===== src/rtl/mult_sequencer_pkg.sv =====
// Shared definitions for the sequential multiplier slice.
//  - state_t   : FSM state encoding used by mult_sequencer
//  - DISP_*    : display codes driven on state_out; seven_segment_encoder
//                decodes the same values (0..3 progress, >=4 renders "E")
//  - DEFAULT_* : default operand width and error display code
//  - disp_code : maps an FSM state to its state_out display code
package mult_sequencer_pkg;

  localparam int          DEFAULT_WIDTH    = 8;
  localparam logic [2:0]  DEFAULT_ERR_CODE = 3'd4;

  localparam logic [2:0]  DISP_IDLE = 3'd0;
  localparam logic [2:0]  DISP_LSB  = 3'd1;
  localparam logic [2:0]  DISP_MID  = 3'd2;
  localparam logic [2:0]  DISP_MSB  = 3'd3;
  localparam logic [2:0]  DISP_DONE = 3'd0;

  typedef enum logic [2:0] {
    IDLE      = 3'd0,
    LSB       = 3'd1,
    MID       = 3'd2,
    MSB       = 3'd3,
    CALC_DONE = 3'd4,
    ERR       = 3'd5
  } state_t;

  // ERR shows a configurable code so the display can be retargeted without
  // touching the FSM encoding.
  function automatic logic [2:0] disp_code(input state_t s, input logic [2:0] err_code);
    case (s)
      LSB:       disp_code = DISP_LSB;
      MID:       disp_code = DISP_MID;
      MSB:       disp_code = DISP_MSB;
      CALC_DONE: disp_code = DISP_DONE;
      ERR:       disp_code = err_code;
      default:   disp_code = DISP_IDLE;
    endcase
  endfunction

endpackage


===== src/rtl/mult_sequencer_if.sv =====
// Operand/result bundle between the switch/button front end and the
// multiplier core.
//  start      : level start request (core acts on its rising edge)
//  dataa      : multiplicand, WIDTH bits
//  datab      : multiplier, WIDTH bits
//  product    : last completed product, 2*WIDTH bits
//  done_flag  : one-cycle completion pulse
//  state_out  : 3-bit display code for seven_segment_encoder
// master: the side supplying operands; slave: the multiplier core.
interface mult_sequencer_if #(
  parameter int WIDTH = 8
);
  logic                 start;
  logic [WIDTH-1:0]     dataa;
  logic [WIDTH-1:0]     datab;
  logic [2*WIDTH-1:0]   product;
  logic                 done_flag;
  logic [2:0]           state_out;

  modport master (
    output start, dataa, datab,
    input  product, done_flag, state_out
  );

  modport slave (
    input  start, dataa, datab,
    output product, done_flag, state_out
  );
endinterface


===== src/rtl/mult_sequencer_mult4x4.sv =====
// Purely combinational HALF x HALF unsigned multiplier.
//  a, b : HALF-bit unsigned operands
//  p    : 2*HALF-bit unsigned product
module mult_sequencer_mult4x4 #(
  parameter int HALF = 4
) (
  input  logic [HALF-1:0]   a,
  input  logic [HALF-1:0]   b,
  output logic [2*HALF-1:0] p
);
  assign p = {{HALF{1'b0}}, a} * {{HALF{1'b0}}, b};
endmodule


===== src/rtl/mult_sequencer.sv =====
// Control and datapath core of the WIDTH x WIDTH sequential multiplier.
// The product is assembled from four HALF x HALF partial products, one per
// accumulate cycle, using a single shared mult_sequencer_mult4x4.
// Ports:
//  clk      : rising-edge clock
//  reset_a  : asynchronous reset, active-low
//  bus      : slave side of mult_sequencer_if (start, dataa, datab in;
//             product, done_flag, state_out out; all outputs registered)
// Parameters:
//  WIDTH    : operand width, must be even
//  ERR_CODE : state_out value shown while in ERR
module mult_sequencer
  import mult_sequencer_pkg::*;
#(
  parameter int         WIDTH    = DEFAULT_WIDTH,
  parameter logic [2:0] ERR_CODE = DEFAULT_ERR_CODE
) (
  input  logic             clk,
  input  logic             reset_a,
  mult_sequencer_if.slave  bus
);

  localparam int HALF = WIDTH / 2;

  state_t               state;
  logic                 start_d;
  logic [WIDTH-1:0]     a_q;
  logic [WIDTH-1:0]     b_q;
  logic [2*WIDTH-1:0]   acc;
  logic [1:0]           count;
  logic [2*WIDTH-1:0]   product_q;
  logic                 done_q;
  logic [2:0]           state_out_q;

  logic                 trig;
  logic [HALF-1:0]      op_a;
  logic [HALF-1:0]      op_b;
  logic [2*HALF-1:0]    pp;
  logic [2*WIDTH-1:0]   pp_ext;
  logic [2*WIDTH-1:0]   pp_shifted;
  logic [2*WIDTH-1:0]   acc_sum;

  // Only a rising edge of start is a request; a held level never retriggers.
  assign trig = bus.start & ~start_d;

  // Nibble selection and weighting follow the accumulate count:
  //  0: lo*lo << 0, 1: lo*hi << HALF, 2: hi*lo << HALF, 3: hi*hi << WIDTH
  always_comb begin
    op_a       = a_q[HALF-1:0];
    op_b       = b_q[HALF-1:0];
    pp_shifted = pp_ext;
    case (count)
      2'd1: begin
        op_b       = b_q[WIDTH-1:HALF];
        pp_shifted = pp_ext << HALF;
      end
      2'd2: begin
        op_a       = a_q[WIDTH-1:HALF];
        pp_shifted = pp_ext << HALF;
      end
      2'd3: begin
        op_a       = a_q[WIDTH-1:HALF];
        op_b       = b_q[WIDTH-1:HALF];
        pp_shifted = pp_ext << WIDTH;
      end
      default: ;
    endcase
  end

  mult_sequencer_mult4x4 #(
    .HALF (HALF)
  ) u_mult4x4 (
    .a (op_a),
    .b (op_b),
    .p (pp)
  );

  assign pp_ext  = {{(2*WIDTH-2*HALF){1'b0}}, pp};
  // Sum of all four weighted partials is < 2^(2*WIDTH), so no carry out.
  assign acc_sum = acc + pp_shifted;

  // Control, operand capture and accumulation: one registered FSM whose
  // outputs (product, done_flag, state_out) are set alongside the state.
  always_ff @(posedge clk or negedge reset_a) begin
    if (!reset_a) begin
      state       <= IDLE;
      start_d     <= 1'b0;
      a_q         <= '0;
      b_q         <= '0;
      acc         <= '0;
      count       <= '0;
      product_q   <= '0;
      done_q      <= 1'b0;
      state_out_q <= DISP_IDLE;
    end else begin
      start_d <= bus.start;
      done_q  <= 1'b0;
      case (state)
        IDLE: begin
          if (trig) begin
            a_q         <= bus.dataa;
            b_q         <= bus.datab;
            acc         <= '0;
            count       <= '0;
            state       <= LSB;
            state_out_q <= disp_code(LSB, ERR_CODE);
          end
        end

        LSB, MID, MSB: begin
          if (trig) begin
            // A new request mid-operation aborts it; the previous product
            // stays on display.
            acc         <= '0;
            count       <= '0;
            state       <= ERR;
            state_out_q <= disp_code(ERR, ERR_CODE);
          end else begin
            acc   <= acc_sum;
            count <= count + 2'd1;
            case (count)
              2'd0: begin
                state       <= MID;
                state_out_q <= disp_code(MID, ERR_CODE);
              end
              2'd1: begin
                state       <= MID;
                state_out_q <= disp_code(MID, ERR_CODE);
              end
              2'd2: begin
                state       <= MSB;
                state_out_q <= disp_code(MSB, ERR_CODE);
              end
              default: begin
                product_q   <= acc_sum;
                done_q      <= 1'b1;
                state       <= CALC_DONE;
                state_out_q <= disp_code(CALC_DONE, ERR_CODE);
              end
            endcase
          end
        end

        CALC_DONE: begin
          state       <= IDLE;
          state_out_q <= disp_code(IDLE, ERR_CODE);
        end

        ERR: begin
          // start must be low before leaving, so no trig can coincide with
          // the return to IDLE.
          if (!bus.start) begin
            state       <= IDLE;
            state_out_q <= disp_code(IDLE, ERR_CODE);
          end
        end

        default: begin
          state       <= IDLE;
          state_out_q <= DISP_IDLE;
        end
      endcase
    end
  end

  assign bus.product   = product_q;
  assign bus.done_flag = done_q;
  assign bus.state_out = state_out_q;

endmodule


===== src/flat_wrapper.sv =====
// flat-port wrapper written by rule: the top's interface ports become plain ports
module mult_sequencer_flat import mult_sequencer_pkg::*;
#(
  parameter int         WIDTH    = DEFAULT_WIDTH,
  parameter logic [2:0] ERR_CODE = DEFAULT_ERR_CODE
)
  (clk, reset_a, bus_start, bus_dataa, bus_datab, bus_product, bus_done_flag, bus_state_out);
  mult_sequencer_if #(.WIDTH(WIDTH)) bus_i ();
  input  logic clk;
  input  logic reset_a;
  input wire logic [$bits(bus_i.start)-1:0] bus_start;
  input wire logic [$bits(bus_i.dataa)-1:0] bus_dataa;
  input wire logic [$bits(bus_i.datab)-1:0] bus_datab;
  output wire logic [$bits(bus_i.product)-1:0] bus_product;
  output wire logic [$bits(bus_i.done_flag)-1:0] bus_done_flag;
  output wire logic [$bits(bus_i.state_out)-1:0] bus_state_out;
  assign bus_i.start = bus_start;
  assign bus_i.dataa = bus_dataa;
  assign bus_i.datab = bus_datab;
  assign bus_product = bus_i.product;
  assign bus_done_flag = bus_i.done_flag;
  assign bus_state_out = bus_i.state_out;
  mult_sequencer #(.WIDTH(WIDTH), .ERR_CODE(ERR_CODE)) u_core (.clk(clk), .reset_a(reset_a), .bus(bus_i));
endmodule

===== config.mk =====
export PLATFORM = asap7
export DESIGN_NAME = mult_sequencer_flat
export DESIGN_NICKNAME = d
export VERILOG_FILES = /design/src/rtl/mult_sequencer_pkg.sv /design/src/rtl/mult_sequencer_if.sv /design/src/rtl/mult_sequencer_mult4x4.sv /design/src/rtl/mult_sequencer.sv /design/src/flat_wrapper.sv
export SDC_FILE = /design/constraint.sdc
export NUM_CORES = 1
export LEC_CHECK = 0
export ABC_AREA = 1
export BUFFER_PORTS_ARGS = -buffer_cell BUFx2_ASAP7_75t_R
export CORE_MARGIN = 1.5
export CORE_UTILIZATION = 30
export CORNER = WC
export DETAILED_ROUTE_END_ITERATION = 8
export PLACE_DENSITY_LB_ADDON = 0.15
export SYNTH_ARGS = -nofsm -noshare
export SYNTH_HDL_FRONTEND = slang
export SYNTH_SLANG_ARGS = --single-unit

===== constraint.sdc =====
# times in ps, capacitances in fF
create_clock -name clk -period 1100 [get_ports clk]
set_input_delay 0 -clock clk [delete_from_list [all_inputs] [get_ports clk]]
set_output_delay 0 -clock clk [all_outputs]
set_load 2 [all_outputs]

==> flow_summary.ini, run 1 <==
[worst_setup_path]
arrival_ps = 1091
crit_chain = BUFx5 > AND2x2 > NOR2x1 > NAND2x1 > NAND2x1 > NAND2x1 > XOR2x2 > FAx1 > BUFx2 > FAx1 > INVx1 > AOI21x1 > OAI21x1 > NAND2x1 > NAND2x1 > NAND2x1 > INVx1 > AO21x1 > INVx1 > OAI21x1 > NOR2x1 > XNOR2x2 > OAI22x1
crit_fanout = 17
cp-end-kind = register
cpPeakStageDelay_ps = 97
critPathKind = reg2reg
cpMostUsedCell = NAND2x1
cp_top_family = simple AND/OR/NAND/NOR gates
crit_required_ps = 1154
cp_num_buf_inv = 5
cpMaxStageDelayCell = DFFASRHQNx1
cp-start-kind = register

[synthesis]
synthArstFlopShare_pct = 100
synth.distinct_cells = 31
ys.flop_type = DFFASRHQNx1
synth_warnings = 1
ys_ff_latch = 57
netlist_top_cells_count = INVx1, NAND2x1, NOR2x1
syn_inst = 595
synth_area_um2 = 72.6
synth_area_per_cell_um2 = 0.122
synth_area_leaders = DFFASRHQNx1, NAND2x1, NOR2x1
yosysTopAreaCell = DFFASRHQNx1
synth.most_common_cell = INVx1
ys_seq_area_share_pct = 29.8
synth_top_area_share_pct = 29.8

[clock_tree]
path_clk_slew_ps = 33
insertion_delay_ps = 92
cts_buffers = 9
cts_tree = done
clock-sinks = 57
h-tree-depth = 3
cts-root-buf = BUFx4
cts.path.max_buffers = 2

[timing]
fin_worst_skew_ps = 6.88
fin_ws_ps = 62.7
period_minus_slack_ps = 1037
hold_viol = 0
slew_headroom_pct = 34.1
timing.fmax_mhz = 964
worst_pin_slew_ps = 211
rsz0062_at_grt = false
setup_viol = 0
slew_viol_final = 0
min_period_over_period_pct = 94.3

[die]
die_h_um = 18.6
start_util_pct = 30.4
row_count = 57
die_area_um2 = 344
die_w_um = 18.6
boundaryPins = 39
coreArea_um2 = 239

[global_routing]
grt_pass1_vias = 4936
grt_first_pass_wirelength_um = 2430
grt-ovfl-total = 0
grt_max_degree = 37
grtUsageTotal_pct = 5.42

[routing]
antenna_left = 0
vias = 5106
via_per_inst = 5.94
drt_iter0_drc = 66
drc_errors = 0
routed_wl_um = 1470
firstDrtPassIters = 2
wl_per_cell_um = 1.71

[outcome]
status = finished, final reports clean

[layout]
fillers = 1235
antennaDiodeCount = 0
drive_above_1_share_pct = 28.3
synthToLayoutAreaGrowth_pct = 17.7
nNetsFinal = 766

[placement]
pre_cts_slack_ps = -17.8
dp_hpwl_um = 1190
io_buffers = 38
place.gp.congestion = 0.566

[worst_hold_path]
hold_class = in2async

[run]
maxCapViolations = 0
[cell type report]
type                       instances  area, µm²  share of cell area (%)
multi-input combinational        410       43.9                    51.4
tie                               57       2.49                    2.92
clock buffer                      13       1.47                    1.72
clock inverter                     3      0.262                   0.307
timing repair buffer             104       7.76                    9.08
inverter                         102       4.56                    5.34
sequential                        57       21.6                    25.3
tap                              114       3.32                    3.89
[routing by layer]
metal / GRT usage (%) / wire [µm] / up-vias
M3: 11.3 / 752 / 132
M2: 12.5 / 642 / 2858
M7: 0 / 0 / -
M1: - / - / 2091
M5: 0.934 / 21 / 0
M6: 0 / 0 / 0
M4: 1.47 / 58 / 25
[layout by cell type (no fill, tap or decap), types with 4 or more instances in the layout]
cell type / n
BUFx2: 102
INVx1: 97
NAND2x1: 89
NOR2x1: 67
DFFASRHQNx1: 57
TIEHIx1: 57
OAI21x1: 49
AOI21x1: 43
AND2x2: 24
OA21x2: 21
AO21x1: 20
XOR2x2: 15
NAND3x1: 13
AND3x1: 12
NAND2x2: 10
BUFx4: 9
NOR2x2: 8
AO32x1: 8
OR3x1: 6
FAx1: 6
OAI22x1: 5
XNOR2x2: 4
INVx2: 4
[worst reg2reg max path, delay by kind of cell, from the launching register on]
kind / cells / stage delay (ps)
XOR/XNOR: 2 / 118
adder cells (fa/ha/maj): 2 / 123
AO/OA/AOI/OAI: 5 / 176
buffers and inverters: 5 / 214
flip-flops: 1 / 97
AND/OR/NAND/NOR: 9 / 272
[kinds of logic (layout without fill, tap and decap cells)]
kind of cell               Yosys count  after routing  share of synthesized area, %
other                                1             57                        0.0603
adders and majority gates            9              9                          2.23
AOI/OAI and AO/OA                  146            146                          22.4
and+or+nand+nor                    235            235                          31.5
buffers and inverters              127            222                          9.59
DFF                                 57             57                          29.8
xor gates and xnor gates            20             20                          4.44
[final timing paths]
check                                            start                    endpoint  slack, ps  cells after the start
hold reg to reg              u_core.acc[7]$_DFFE_PN0P_   u_core.acc[7]$_DFFE_PN0P_         95                      1
max in group asynchronous                      reset_a  u_core.acc[15]$_DFFE_PN0P_       1033                      5
setup / recovery           u_core.count[1]$_DFFE_PN0P_  u_core.acc[11]$_DFFE_PN0P_         63                     23
hold / removal                                 reset_a   u_core.acc[8]$_DFFE_PN0P_          2                      5
min in group clk                          bus_dataa[4]   u_core.a_q[4]$_DFFE_PN0P_         17                      5
setup reg to reg           u_core.count[1]$_DFFE_PN0P_  u_core.acc[11]$_DFFE_PN0P_         63                     23
[timing repair]
item | in CTS | in global routing
endpoints found under the setup margin | 10 | 1
setup buffers | 1 | 0
hold buffers | 56 | 0
endpoints found under the hold margin | 57 | 0
pin swaps | 1 | 1
[state kept, by name, summed over array words and instances, names as in the netlist]
name / count
u_core.bus.product: 16
u_core.b_q: 8
u_core.a_q: 8
u_core.bus.done_flag: 1
u_core.state: 2
u_core.start_d: 1
u_core.count: 2
u_core.acc: 16
u_core.bus.state_out: 3
[per-stage QoR]
stage	hold WS [ps]	TNS, ps	std cells	utilization, %	area (µm²)
after floorplan	-28.2	0	651	-	75.0
after global placement	15.2	0	787	33.3	79.5
after detailed placement	15.2	-61.9	787	33.3	79.5
after CTS	5.72	0	860	35.8	85.4
after global routing	6.58	0	860	35.8	85.4
final	2.36	0	860	35.8	85.4
Power of run 1 is not shown: default switching activity piles up to over one toggle a cycle in this logic, so the estimate is an artifact.
==> inputs of run 2 (changes only) <==
--- a/config.mk
+++ b/config.mk
@@ -6,11 +6,11 @@
 export NUM_CORES = 1
 export LEC_CHECK = 0
 export ABC_AREA = 1
-export BUFFER_PORTS_ARGS = -buffer_cell BUFx2_ASAP7_75t_R
 export CORE_MARGIN = 1.5
 export CORE_UTILIZATION = 30
 export CORNER = WC
 export DETAILED_ROUTE_END_ITERATION = 8
+export DONT_BUFFER_PORTS = 1
 export PLACE_DENSITY_LB_ADDON = 0.15
 export SYNTH_ARGS = -nofsm -noshare
 export SYNTH_HDL_FRONTEND = slang
==> run 2 against run 1 <==
Register-to-register slack improved by 40 ps. Sequential share of layout area increased by 0.37 points. Fmax increased by 4.1%. Critical path depth increased by 2. Global-route usage about the same. Wire length increased by 0.61%.
==> flow_summary.ini, run 2 (synthesis gave the netlist of run 1 again) <==
[timing]
fin_setup_tns_ps = 0
setup_viol = 0
timing.fmax_mhz = 1000
fin_worst_skew_ps = 7.31
hold_viol = 0
slew_viol_final = 0
slew_headroom_pct = 33.5
rsz0062_at_grt = false
period_minus_slack_ps = 997
min_period_over_period_pct = 90.6
worst_pin_slew_ps = 213

[global_routing]
grt_pass1_vias = 4895
grtUsageTotal_pct = 5.44
grt-ovfl-total = 0
grt_max_degree = 58
grt_first_pass_wirelength_um = 2430

[routing]
via_per_inst = 5.98
wl_per_cell_um = 1.76
vias = 5039
drt_iter0_drc = 78
antenna_left = 0
firstDrtPassIters = 3
routed_wl_um = 1480
drc_errors = 0

[placement]
dp_hpwl_um = 1190
io_buffers = 0
dp.cells = 751
place.gp.congestion = 0.555

[run]
maxCapViolations = 0

[clock_tree]
cts_tree = done
h-tree-depth = 3
cts-root-buf = BUFx4
clock-sinks = 57
insertion_delay_ps = 93
cts_buffers = 9
cts.path.max_buffers = 2
path_clk_slew_ps = 33

[die]
die_area_um2 = 344
die_w_um = 18.6
row_count = 57
boundaryPins = 39
start_util_pct = 30.4
coreArea_um2 = 239
die_h_um = 18.6

[layout]
nNetsFinal = 751
layout_common_cells = INVx1, NAND2x1, BUFx2, NOR2x1
multi_input_area_um2 = 43.9
fin_cells = 843
regArea_um2 = 21.6
final_common_cell = INVx1
synthToLayoutAreaGrowth_pct = 16.1
fillers = 1184
antennaDiodeCount = 0
drive_above_1_share_pct = 26.6

[worst_setup_path]
cp-start-kind = register
critPathKind = reg2reg
crit_fanout = 11
cpPeakStageDelay_ps = 95
crit_required_ps = 1163
arrival_ps = 1060
cp-end-kind = register
cpMaxStageDelayCell = DFFASRHQNx1

[worst_hold_path]
hold_class = in2async

[outcome]
status = finished, final reports clean
run 2: changes by cell type in the layout (fill, tap and decap cells not counted), sizes merged:
cell	change
INV	+1
BUF	-18
run 2: final cells by class:
type	count	area share, %
Clock buffer	10	1.33
Inverter	102	5.42
Sequential cell	57	25.7
Tap cell	114	3.95
Clock inverter	4	0.416
Timing Repair Buffer	89	8.07
Multi-Input combinational cell	410	52.2
Tie cell	57	2.96
run 2: worst max-delay path, delay by kind of cell, from the launching register on:
family          cells  cell delay (ps)
simple gates       10              292
buf+inv             6              223
compound gates      5              142
xor+xnor            2              109
fa+ha+maj           2              100
flops               1               95
run 2: stage by stage:
stage / area [µm²] / util [%] / hold WS [ps] / setup slack [ps]
floorplan: 75.0 / - / -28.2 / 70.2
global placement: 76.7 / 32.2 / -23.5 / 50.9
detailed placement: 76.7 / 32.2 / -23.6 / 44.8
CTS: 83.9 / 35.2 / 11.0 / 40.0
global route: 84.2 / 35.3 / 1.21 / 50.6
finish: 84.2 / 35.3 / 3.60 / 103
run 2: per-layer routing:
layer	routed length [µm]	share of wire, %	track usage [%]
M6	0	0	0
M5	26	1.8	0.934
M3	742	50	11.3
M7	0	0	0
M4	76	5.1	1.77
M2	636	43	12.3
run 2: path summary, 6_finish.rpt:
check	slack [ps]	startpoint	endpoint	cells past startpoint
max in group asynchronous	1015	reset_a	u_core.count[1]$_DFFE_PN0P_	5
hold reg to reg	94	u_core.acc[7]$_DFFE_PN0P_	u_core.acc[7]$_DFFE_PN0P_	1
setup / recovery	103	u_core.count[0]$_DFFE_PN0P_	u_core.bus.product[14]$_DFFE_PN0P_	25
hold / removal	4	reset_a	u_core.acc[10]$_DFFE_PN0P_	5
min in group clk	15	bus_dataa[1]	u_core.a_q[1]$_DFFE_PN0P_	5
setup reg to reg	103	u_core.count[0]$_DFFE_PN0P_	u_core.bus.product[14]$_DFFE_PN0P_	25
run 2: repair_timing:
item | in CTS | in global routing
hold buffers | 75 | 0
endpoints found under the setup margin | 0 | 5
endpoints found under the hold margin | 86 | 0
setup buffers | 0 | 3
Power of run 2 is left out for the same reason.
==> inputs of run 3 (changes only) <==
--- a/config.mk
+++ b/config.mk
@@ -14,4 +14,6 @@
 export PLACE_DENSITY_LB_ADDON = 0.15
 export SYNTH_ARGS = -nofsm -noshare
 export SYNTH_HDL_FRONTEND = slang
+export SYNTH_HIERARCHICAL = 1
+export SYNTH_MINIMUM_KEEP_SIZE = 0
 export SYNTH_SLANG_ARGS = --single-unit
==> run 3 against run 2 <==
Wire length shrank 5.1%. Register-to-register slack worse by 38 ps. Fmax fell by 3.7%. First-iteration DRC count fell by 31%. Utilization is 0.13 points lower. Synthesized cell count fell by 5.2%. Flip-flop and latch count unchanged. Critical path depth decreased by 1. Critical endpoint is now u_core/acc[15]$_DFFE_PN0P_. Largest cell class unchanged.
==> flow_summary.ini, run 3 <==
[outcome]
status = finished, final reports clean

[timing]
slew_headroom_pct = 42.3
setup_viol = 0
period_minus_slack_ps = 1035
slew_viol_final = 0
min_period_over_period_pct = 94.1
hold_viol = 0
timing.fmax_mhz = 966
fin_setup_tns_ps = 0
worst_pin_slew_ps = 185
fin_ws_ps = 65.2
fin_worst_skew_ps = 8.17
rsz0062_at_grt = false

[clock_tree]
cts_tree = done
path_clk_slew_ps = 35
cts.path.max_buffers = 2
cts-root-buf = BUFx4
clock-sinks = 57
cts_buffers = 9
insertion_delay_ps = 94
h-tree-depth = 3

[routing]
drc_errors = 0
via_per_inst = 6.00
wl_per_cell_um = 1.75
firstDrtPassIters = 4
vias = 4832
antenna_left = 0
routed_wl_um = 1410
drt_iter0_drc = 54

[synthesis]
ys_seq_area_share_pct = 30.7
ys.flop_type = DFFASRHQNx1
synth_warnings = 34
synth_area_um2 = 70.3
yosysTopAreaCell = DFFASRHQNx1
netlist_top_cells_count = INVx1, NAND2x1, NOR2x1
synth.most_common_cell = INVx1
synth_area_leaders = DFFASRHQNx1, NAND2x1, NOR2x1
synth_area_per_cell_um2 = 0.125
syn_inst = 564
synth_top_area_share_pct = 30.7
ys_ff_latch = 57
synthArstFlopShare_pct = 100
synth.distinct_cells = 37

[global_routing]
grt_first_pass_wirelength_um = 2310
grt_max_degree = 58
grt-ovfl-total = 0
grtUsageTotal_pct = 5.27
grt_pass1_vias = 4640

[layout]
multi_input_area_um2 = 41.6
drive_above_1_share_pct = 25.5
antennaDiodeCount = 0
fin_cells = 806
nNetsFinal = 712
fillers = 1169
synthToLayoutAreaGrowth_pct = 15.6
regArea_um2 = 21.6
final_common_cell = INVx1
final_util_pct = 35.2
layout_common_cells = INVx1, BUFx2, NAND2x1, NOR2x1

[placement]
dp.cells = 716
place.gp.congestion = 0.570
io_buffers = 0
dp_hpwl_um = 1100
pre_cts_slack_ps = 36.0

[worst_setup_path]
reg2reg_from = u_core/count[0]$_DFFE_PN0P_
cpMaxStageDelayCell = DFFASRHQNx1
cpMostUsedCell = INVx1
critPathLaunch = u_core/count[0]$_DFFE_PN0P_
cp-start-kind = register
cpPeakStageDelay_ps = 119
critPathKind = reg2reg
arrival_ps = 1093
r2r_slack_ps = 65
cp-end-kind = register
cp-endpoint = u_core/acc[15]$_DFFE_PN0P_
r2r_end = u_core/acc[15]$_DFFE_PN0P_
r2r_cells = 24
crit_required_ps = 1159
crit_fanout = 6
crit_chain = NOR2x1 > AO21x1 > NAND2x2 > NOR2x1 > NOR2x1 > XOR2x2 > FAx1 > INVx1 > AND3x1 > OAI21x1 > INVx1 > OAI21x1 > NAND2x2 > INVx1 > OR4x1 > NAND2x2 > INVx1 > NAND2x1 > NOR2x1 > AOI21x1 > INVx1 > OAI21x1 > NAND2x1 > OAI21x1

[die]
row_count = 56
boundaryPins = 39
die_w_um = 18.3
coreArea_um2 = 231
die_area_um2 = 335
die_h_um = 18.3
start_util_pct = 30.4

[power]
total_power_uw = 486
p_clk_share_pct = 7.5
powerDensity_nw_per_um2 = 5980
switching_share_pct = 52.4
p_comb_share_pct = 74.9
p_seq_share_pct = 17.6
p_switching_uw = 255
vdd_drop_max_mv = 1.32
p_leak_uw = 0.797
p_int_uw = 231

[worst_hold_path]
min_path_cells = 5
hold_class = in2reg

[run]
maxCapViolations = 0
==> run 3: changes by cell type after synthesis, moves of 8 or more <==
cell	before	now
XOR2x2	15	26
OA21x2	21	10
AND2x2	24	16
AO21x1	20	39
NAND2x1	89	66
AOI21x1	43	24
==> run 3: power groups by stage <==
stage / Combinational, µW / Sequential (µW) / Clock [µW]
finish: 364 / 85.4 / 36.5
CTS: 368 / 85.9 / 37.4
global route: 386 / 86.7 / 39.2
floorplan: 334 / 84.4 / 0
detailed placement: 356 / 87.1 / 0
global placement: 354 / 87.2 / 0
==> run 3: worst max-delay path: cells and delay by family, from the launching register on <==
kind            cells  cell delay [ps]
fa+ha+maj           1              109
buf+inv             5              135
simple gates       11              397
compound gates      6              191
flops               1              119
xor+xnor            1               46
==> run 3: what timing repair did <==
action,4_1_cts,5_1_grt
hold buffers,73,0
setup endpoints to repair,0,8
setup buffers,0,1
hold endpoints to repair,78,0
==> run 3: per-layer routing <==
| metal | vias to the layer above | routed length (µm) | share of wire (%) | track usage (%) |
|---|---|---|---|---|
| M1 | 1934 | - | - | - |
| M2 | 2716 | 584 | 42 | 12.0 |
| M3 | 150 | 705 | 50 | 10.7 |
| M4 | 32 | 84 | 6.0 | 1.72 |
| M5 | 0 | 33 | 2.3 | 1.22 |
| M6 | 0 | 0 | 0 | 0 |
| M7 | - | 0 | 0 | 0 |
==> run 3: cell families (layout without fill, tap and decap cells) <==
| group | count (synthesis) | after routing | synth area share (%) |
|---|---|---|---|
| xor gates and xnor gates | 35 | 35 | 8.13 |
| buffers and inverters | 128 | 202 | 10.1 |
| other | 1 | 57 | 0.0622 |
| DFF | 57 | 57 | 30.7 |
| and+or+nand+nor | 202 | 202 | 28.3 |
| adders and majority gates | 7 | 7 | 1.72 |
| AOI/OAI and AO/OA | 134 | 134 | 21.0 |
==> run 3: area by class of cell <==
| cell class | instances | area share (%) |
|---|---|---|
| multi-input cells | 378 | 51.1 |
| clock inverters | 7 | 0.825 |
| inverters | 105 | 5.71 |
| tie cells | 57 | 3.07 |
| repair buffers | 81 | 7.52 |
| clock buffers | 9 | 1.13 |
| well taps | 112 | 4.02 |
| flip-flops and latches | 57 | 26.6 |
==> run 3: how the worst min path moves through the flow <==
stage	start	end
final	bus_dataa[0]	u_core/a_q[0]$_DFFE_PN0P_
after global routing	bus_dataa[0]	u_core/a_q[0]$_DFFE_PN0P_
after detailed placement	reset_a	u_core/bus.product[11]$_DFFE_PN0P_
after CTS	bus_dataa[0]	u_core/a_q[0]$_DFFE_PN0P_
after floorplan	reset_a	u_core/a_q[0]$_DFFE_PN0P_
after global placement	reset_a	u_core/bus.product[11]$_DFFE_PN0P_
==> run 3: per-stage QoR <==
step / cell area [µm²] / hold slack, ps
3_3_place_gp: 74.1 / -23.8
5_1_grt: 81.3 / 2.82
6_report: 81.3 / 4.70
3_5_place_dp: 74.1 / -23.7
4_1_cts: 81.2 / 1.35
2_1_floorplan: 72.7 / -28.2
No activity file was read; power rests on OpenSTA's default activity.
